$ cat src/rtl/approx_mult_pipe.sv
// approx_mult_pipe: pipelined signed W x W multiplier with a per-transaction
// exact/approximate mode. Approximate mode drops every partial-product bit
// a[i]&b[j] whose column i+j lies below APPROX_COLS. The product is formed
// combinationally ahead of the first register. LATENCY stages then carry it
// under one shared advance enable, and every stage holds when the output stalls.

module approx_mult_pipe #(
    parameter int W           = 8,
    parameter int APPROX_COLS = 4,
    parameter int LATENCY     = 2,
    parameter int TAG_W       = 4
) (
    input  logic               clk,
    input  logic               rst,
    input  logic               in_valid,
    output logic               in_ready,
    input  logic [W-1:0]       a,
    input  logic [W-1:0]       b,
    input  logic               approx,
    input  logic [TAG_W-1:0]   tag,
    output logic               out_valid,
    input  logic               out_ready,
    output logic [2*W-1:0]     y,
    output logic [TAG_W-1:0]   y_tag,
    output logic [15:0]        approx_count
);

    localparam int PW = 2 * W;

    logic               adv;
    logic [PW-1:0]      exact_prod;
    logic [PW-1:0]      trunc_sum;
    logic [PW-1:0]      prod_sel;

    logic [LATENCY-1:0] vld_q;
    logic [LATENCY-1:0] apx_q;
    logic [PW-1:0]      prod_q [LATENCY];
    logic [TAG_W-1:0]   tag_q  [LATENCY];
    logic [15:0]        count_q;

    // Sign-extending both operands to 2W bits makes the low 2W bits of the
    // unsigned product equal the signed product, including (-2^(W-1))^2.
    assign exact_prod = {{W{a[W-1]}}, a} * {{W{b[W-1]}}, b};

    // Sum of the omitted low-column partial products. Every column is below
    // W-1, so only non-sign bits take part and each term is a plain AND.
    always_comb begin
        trunc_sum = '0;
        for (int i = 0; i < W; i++) begin
            for (int j = 0; j < W; j++) begin
                if (i + j < APPROX_COLS) begin
                    trunc_sum = trunc_sum + (PW'(a[i] & b[j]) << (i + j));
                end
            end
        end
    end

    // Mode select ahead of the first stage
    always_comb begin
        prod_sel = exact_prod;
        if (approx) begin
            prod_sel = exact_prod - trunc_sum;
        end
    end

    // Whole pipeline advances together; a stalled output freezes every stage
    assign adv       = !out_valid || out_ready;
    assign in_ready  = adv;
    assign out_valid = vld_q[LATENCY-1];
    assign y         = prod_q[LATENCY-1];
    assign y_tag     = tag_q[LATENCY-1];

    // Pipeline stages: valid bit, product, tag and mode move as one record
    always_ff @(posedge clk) begin
        if (rst) begin
            vld_q <= '0;
            apx_q <= '0;
            for (int k = 0; k < LATENCY; k++) begin
                prod_q[k] <= '0;
                tag_q[k]  <= '0;
            end
        end else if (adv) begin
            vld_q[0]  <= in_valid;
            apx_q[0]  <= approx;
            prod_q[0] <= prod_sel;
            tag_q[0]  <= tag;
            for (int k = 1; k < LATENCY; k++) begin
                vld_q[k]  <= vld_q[k-1];
                apx_q[k]  <= apx_q[k-1];
                prod_q[k] <= prod_q[k-1];
                tag_q[k]  <= tag_q[k-1];
            end
        end
    end

    // Saturating count of approximate results handed to the consumer
    always_ff @(posedge clk) begin
        if (rst) begin
            count_q <= '0;
        end else if (out_valid && out_ready && apx_q[LATENCY-1] && (count_q != 16'hFFFF)) begin
            count_q <= count_q + 16'd1;
        end
    end

    assign approx_count = count_q;

endmodule

$ cat config.mk
export PLATFORM = asap7
export DESIGN_NAME = approx_mult_pipe
export DESIGN_NICKNAME = d
export VERILOG_FILES = /design/src/rtl/approx_mult_pipe.sv
export SDC_FILE = /design/constraint.sdc
export NUM_CORES = 1
export LEC_CHECK = 0
export ABC_AREA = 1
export CELL_PAD_IN_SITES_DETAIL_PLACEMENT = 0
export CELL_PAD_IN_SITES_GLOBAL_PLACEMENT = 1
export CORE_ASPECT_RATIO = 0.8
export CORE_MARGIN = 2
export CORE_UTILIZATION = 45
export CORNER = WC
export CTS_CLUSTER_SIZE = 12
export DETAILED_ROUTE_END_ITERATION = 7
export DONT_BUFFER_PORTS = 1
export PLACE_DENSITY_LB_ADDON = 0.1
export SLEW_MARGIN = 20
export SYNTH_ARGS = -nofsm -noshare
export SYNTH_HDL_FRONTEND = slang
export SYNTH_SLANG_ARGS = --single-unit
$ cat constraint.sdc
# times in ps, capacitances in fF
create_clock -name clk -period 1145 [get_ports clk]
set_input_delay 229 -clock clk [delete_from_list [all_inputs] [get_ports clk]]
set_output_delay 229 -clock clk [all_outputs]
set_load 0.5 [all_outputs]
==> summary.md, run 1 <==
| Metric | Value |
|---|---|
| Die area | `305 µm²` |
| Power per cell area | `3810 mW/mm²` |
| Crit-path cells | `INVx1, NOR2x1, FAx1, INVx1, FAx1, INVx1, FAx1, INVx1, FAx1, XOR2x2, NAND2x1, INVx1, AOI21x1, INVx1, OAI21x1, NAND2x1, NAND2x1, NOR2x1, NAND3x1, XOR2x2, OAI21x1` |
| Status | `finished, final reports clean` |
| Net switching power figure | `0.000127 W` |
| Largest net degree at the start of global routing | `35` |
| DP Area | `79.7 µm²` |
| Post-cts sizing count | `0` |
| Vias post-DR | `4881` |
| Initial core utilization | `0.467` |
| Clock Tree Buf Depth | `2` |
| CP endpoint kind | `flip-flop` |
| Clock-pin slew on the worst setup and hold paths | `32 ps` |
| Sequential element share of the synthesized area | `0.216` |
| Final wirelength | `1420 µm` |
| DR WL M4 | `126 µm` |
| Post-CTS setup buffers | `0` |
| RSZ-0062 raised after global routing | `no` |
| Clock sink count | `60` |
| First-pass GRT wire length | `2370 µm` |
| Buffers on Ports | `0` |
| WL M2 | `620 µm` |
| Die height | `16.0 µm` |
| Setup violators final | `0` |
| Yosys warns | `1` |
| CP max-delay cell | `FAx1` |
| Mapped Cells | `704` |
| Period utilization | `0.940` |
| Required time of the worst setup path | `1206 ps` |
| Max Cap Viol | `0` |
| Dominant cells by area after synthesis | `DFFHQNx1, FAx1, XOR2x2, INVx1, AND2x2` |
| Syn Nets | `778` |
| Grt ovf | `0` |
| Final hold vios | `0` |
| Die W | `19.0 µm` |
| Mapped cell area | `81.2 µm²` |
| Setup WS pre-CTS | `-30.4 ps` |
| Seq pwr share | `0.209` |
| Hold buffers post-CTS | `0` |
| Max incr delay on CP | `160 ps` |
| Synthesized area per cell | `0.115 µm²` |
| Crit path arrival time | `1137 ps` |
| FF+latch count, synth | `60` |
| Max Freq | `929 MHz` |
| Worst-path maximum fanout | `6` |
| Fin nets | `738` |
| Max Slew Vio Count | `0` |
| Root Buffer | `BUFx4` |
| Worst skew pair latency | `89 ps` |
| Max_slew headroom | `0.264` |
| Gpl congestion | `0.544` |
| Clock skew | `6.12 ps` |
| Slew @ Worst Pin | `236 ps` |
| Setup tns final | `0 ps` |
| DP Wirelength | `1200 µm` |
| Post-route ant nets | `0` |
| Internal cell power | `0.000184 W` |
| Final Cell Area | `81.8 µm²` |
| DRT iter0 DRCs | `142` |
| Vias per std cell | `6.47` |
| Routed len/inst | `1.88 µm` |
| Pre-antenna DRT Iters | `4` |
| Global Route Usage Sum | `0.0582` |
| Synth-to-Final Area Change | `0.773%` |
| Share of layout cells above drive strength 1 | `0.266` |
| Number of global-route vias before repair | `4815` |
| Clk pwr share | `0.146` |
| Startpoint types | `input port` |
| TritonCTS clock tree | `built` |
| Sw frac | `0.406` |
| Leak Pwr | `863 nW` |
| M3 routed WL | `613 µm` |
| Hold Path Class | `flip-flop to flip-flop` |
| Setup CP Type | `input port to flip-flop` |
| Cell row count | `43` |
| VDD IR max | `1.47 mV` |
| Yosys top cell area share | `0.216` |
| CTS Buf Count | `9` |
| Drt drc | `0` |
| Combinational share of power | `0.645` |
| Core Box Area | `174 µm²` |
| Most common cell on crit path | `INVx1` |
| Min cycle time layout | `1076 ps` |
| Setup WS post-layout | `68.7 ps` |
| H-tree levels | `3` |
| Num ports | `63` |
| Leading area contributor after synthesis | `DFFHQNx1` |
| # diodes | `0` |
| Unique masters post-synth | `34` |
-- cell type report --
cell class	instances	area (µm²)
Fill cell	927	91.9
Multi-Input combinational cell	430	52.3
Sequential cell	60	17.5
Inverter	157	6.90
Tap cell	86	2.51
Clock buffer	14	2.08
Timing Repair Buffer	6	0.437
Clock inverter	1	0.0729
-- cell usage after synthesis (all sizes together) --
cell type	n
AOI21	29
OAI21	26
FA	49
NOR3	3
OR2	4
OR3	2
AO32	7
BUF	57
AO22	20
AO221	2
AND2	73
INV	157
AO21	14
AND3	13
OA21	13
XNOR2	11
DFFHQN	60
XOR2	47
OR4	1
NAND3	5
OA22	2
NAND2	44
AND4	2
NOR2	55
OAI22	8
-- worst max-delay path, delay by kind of cell --
kind,cells,cell delay [ps]
compound gates,3,67
buf+inv,6,164
xor+xnor,2,123
simple gates,6,175
fa+ha+maj,4,376
-- power by group through the flow --
stage	sequential, W	clock (W)	combinational (W)
2_1_floorplan	0.0000665	0	0.000191
3_3_place_gp	0.0000670	0	0.000202
3_5_place_dp	0.0000669	0	0.000203
4_1_cts	0.0000650	0.0000461	0.000203
5_1_grt	0.0000654	0.0000477	0.000214
6_report	0.0000650	0.0000455	0.000201
-- cells by family (layout without fill, tap and decap cells) --
logic type / count (synthesis) / after routing / synth area share
AOI/OAI and AO/OA: 121 / 121 / 0.174
adders and majority gates: 49 / 49 / 0.123
buffers and inverters: 214 / 178 / 0.140
and+or+nand+nor: 202 / 202 / 0.232
xor gates and xnor gates: 58 / 58 / 0.115
DFF: 60 / 60 / 0.216
-- layout by cell type (no fill, tap or decap), types with 3 or more instances in the layout --
cell type / instances
OA21x2: 13
AO32x1: 7
AO21x1: 14
BUFx4: 9
DFFHQNx1: 60
AND2x2: 72
NAND2x2: 3
NAND2x1: 41
BUFx10: 3
FAx1: 49
XNOR2x2: 11
XOR2x2: 46
OR2x2: 4
OAI22x1: 8
NOR2x1: 52
OAI21x1: 26
NOR2x2: 3
AOI21x1: 29
AND3x1: 13
BUFx2: 6
NOR3x1: 3
AO22x1: 20
NAND3x1: 4
INVx1: 156
-- worst paths after layout --
check,cells past startpoint,slack [ps],end,startpoint
hold reg to reg,1,76,prod_q[0][24],prod_q[0][8]
setup / recovery,21,69,prod_q[0][14],b[7]
setup reg to reg,9,457,approx_count[0],approx_count[1]
hold / removal,1,76,prod_q[0][24],prod_q[0][8]
-- through the flow --
step / hold slack (ps) / utilization / power (W) / instances
2_1_floorplan: 75.0 / - / 0.000258 / 704
3_3_place_gp: 77.6 / 0.459 / 0.000269 / 739
3_5_place_dp: 78.2 / 0.459 / 0.000270 / 739
4_1_cts: 76.3 / 0.471 / 0.000315 / 754
5_1_grt: 77.8 / 0.471 / 0.000327 / 754
6_report: 75.8 / 0.471 / 0.000312 / 754
-- sequential cells by signal, summed over array words and instances, names as in the netlist --
| name | count |
|---|---|
| tag_q | 8 |
| approx_count | 16 |
| apx_q | 2 |
| prod_q | 32 |
| vld_q | 2 |
-- per-layer routing --
metal	global-route usage	up-vias	part of all wire
M1	-	1920	-
M2	0.143	2718	0.44
M3	0.104	190	0.43
M4	0.0224	53	0.089
M5	0.0159	0	0.040
M6	0	0	0
M7	0	-	0
Power figures use the tool's default switching activity.
==> inputs of run 2 (changes only) <==
PLACE_DENSITY = 0.81   (was not set)
PLACE_DENSITY_LB_ADDON = not set   (was 0.1)
==> run 2 against run 1 <==
  * Final cell count shrank 0.13%
  * Critical path depth shrank 2
  * Routed wire length shrank 3.9%
  * Worst setup slack lost 6.0 ps
  * Utilization shrank 0.24 points
  * First-iteration DRC count grew 11%
  * Critical path type unchanged
  * Total power shrank 2.0%
==> summary.md, run 2 (same netlist as run 1, synthesis figures left out) <==
| Metric | Value |
|---|---|
| Status | `finished, final reports clean` |
| Final hold vios | `0` |
| Core Box Area | `174 µm²` |
| CP endpoint kind | `flip-flop` |
| Period utilization | `0.945` |
| Most frequent cells in the layout | `INVx1, AND2x2, DFFHQNx1` |
| Routed len/inst | `1.81 µm` |
| Die height | `16.0 µm` |
| Synth-to-Final Area Change | `0.252%` |
| FILL cells | `933` |
| Root Buffer | `BUFx4` |
| Share of layout cells above drive strength 1 | `0.265` |
| Max Freq | `924 MHz` |
| Min cycle time layout | `1082 ps` |
| Leak Pwr | `852 nW` |
| Setup tns final | `0 ps` |
| Hold Path Depth | `1` |
| Commonest non-fill, non-tap cell in the layout | `INVx1` |
| Crit-path cells | `INVx1, NOR2x1, FAx1, FAx1, FAx1, INVx1, FAx1, XOR2x2, NAND2x1, INVx1, AOI21x1, INVx1, OAI21x1, NAND2x1, NAND2x1, NOR2x1, NAND3x1, XOR2x2, OAI21x1` |
| Worst r2r dst | `approx_count[6]` |
| Stages on worst setup path | `19` |
| Initial core utilization | `0.467` |
| Crit path arrival time | `1140 ps` |
| Final Non-Filler Cells | `753` |
| Hold Path Class | `flip-flop to flip-flop` |
| # diodes | `0` |
| Post-route ant nets | `0` |
| Clock Tree Buf Depth | `2` |
| Grt ovf | `0` |
| Clock-pin slew on the worst setup and hold paths | `29 ps` |
| Max incr delay on CP | `119 ps` |
| Finished Core Util | `0.469` |
| Drt drc | `0` |
| Number of global-route vias before repair | `4762` |
| RSZ-0062 raised after global routing | `no` |
| Max_slew headroom | `0.308` |
| Clock sink count | `60` |
| Setup violators final | `0` |
| Die area | `305 µm²` |
| Clock skew | `5.00 ps` |
| Delay-heaviest family, CP | `adder cells` |
| CTS Buf Count | `9` |
| Biggest register | `prod_q` |
| Sequential cell area | `17.5 µm²` |
| FF-to-FF Start | `approx_count[1]` |
| Power per cell area | `3750 mW/mm²` |
| Gpl congestion | `0.549` |
| Worst-path maximum fanout | `7` |
| Buffers on Ports | `0` |
| Worst reg2reg setup slack | `457 ps` |
| Largest net degree at the start of global routing | `35` |
| Cell row count | `43` |
| Total power | `0.000305 W` |
| Startpoint types | `input port` |
| WHS Endpoint | `prod_q[0][20]` |
| Die W | `19.0 µm` |
| Final wirelength | `1360 µm` |
| Fin nets | `738` |
| Pre-antenna DRT Iters | `3` |
| Hold Crit Start | `prod_q[0][4]` |
| Vias per std cell | `6.56` |
| FF-to-FF path depth | `9` |
| CP max-delay cell | `FAx1` |
| Required time of the worst setup path | `1203 ps` |
| DP Wirelength | `1160 µm` |
| Num ports | `63` |
| Buf/Inv on CP | `4` |
| # placed instances | `737` |
| DRT iter0 DRCs | `158` |
| Setup CP Type | `input port to flip-flop` |
| VDD IR max | `1.53 mV` |
| TritonCTS clock tree | `built` |
| Slew @ Worst Pin | `222 ps` |
| First-pass GRT wire length | `2280 µm` |
| Footprint of the multi-input gates | `52.3 µm²` |
| Max Cap Viol | `0` |
| H-tree levels | `3` |
| Max reg flops | `32` |
| Max Slew Vio Count | `0` |
| Final hold slack | `78.3 ps` |
| Global Route Usage Sum | `0.0552` |
| Vias post-DR | `4940` |
| Worst skew pair latency | `87 ps` |
run 2: power by group:
part | switching [W] | total (W) | internal (W)
clock | 0.0000159 | 0.0000374 | 0.0000215
combinational | 0.000106 | 0.000203 | 0.0000959
sequential | 0.00000333 | 0.0000652 | 0.0000617
total | 0.000125 | 0.000305 | 0.000179
run 2: cell type report:
cell class,instances,area share
Clock buffer,14,0.0211
Inverter,157,0.0847
Multi-Input combinational cell,430,0.643
Sequential cell,60,0.215
Tap cell,86,0.0308
Timing Repair Buffer,6,0.00555
run 2: how the worst max path moves through the flow:
stage,start,slack [ps],end
after floorplan,b[4],0.9,prod_q[0][13]
after global placement,b[7],-23,prod_q[0][14]
after detailed placement,b[7],-57,prod_q[0][14]
after CTS,b[7],32,prod_q[0][14]
after global routing,b[7],6,prod_q[0][14]
final,b[7],63,prod_q[0][14]
run 2: repair_timing:
action	4_1_cts	5_1_grt
hold buffers	0	0
endpoints found under the setup margin	0	2
setup buffers	0	2
resized for setup	0	0
run 2: metal layers:
metal / vias up / global-route usage / wire [µm]
M3: 191 / 0.104 / 637
M1: 1920 / - / -
M5: 2 / 0.0155 / 53
M4: 49 / 0.0180 / 104
M2: 2778 / 0.131 / 565
M7: - / 0 / 0
M6: 0 / 0 / 0
run 2: through the flow:
| step | setup WS [ps] | cell area, µm² |
|---|---|---|
| 6_report | 62.7 | 81.4 |
| 5_1_grt | 5.89 | 81.4 |
| 4_1_cts | 31.9 | 81.2 |
| 3_5_place_dp | -56.6 | 79.5 |
| 3_3_place_gp | -23.5 | 79.5 |
| 2_1_floorplan | 0.883 | 81.2 |
run 2: worst reg2reg max path, stage delays in order (launching register included):
cell,delay [ps]
DFFHQNx1,105
NOR2x2,35
NAND2x2,25
OR4x1,65
NOR2x1,30
AND3x1,89
AND3x1,114
NOR2x2,113
AND2x2,73
OA21x2,37
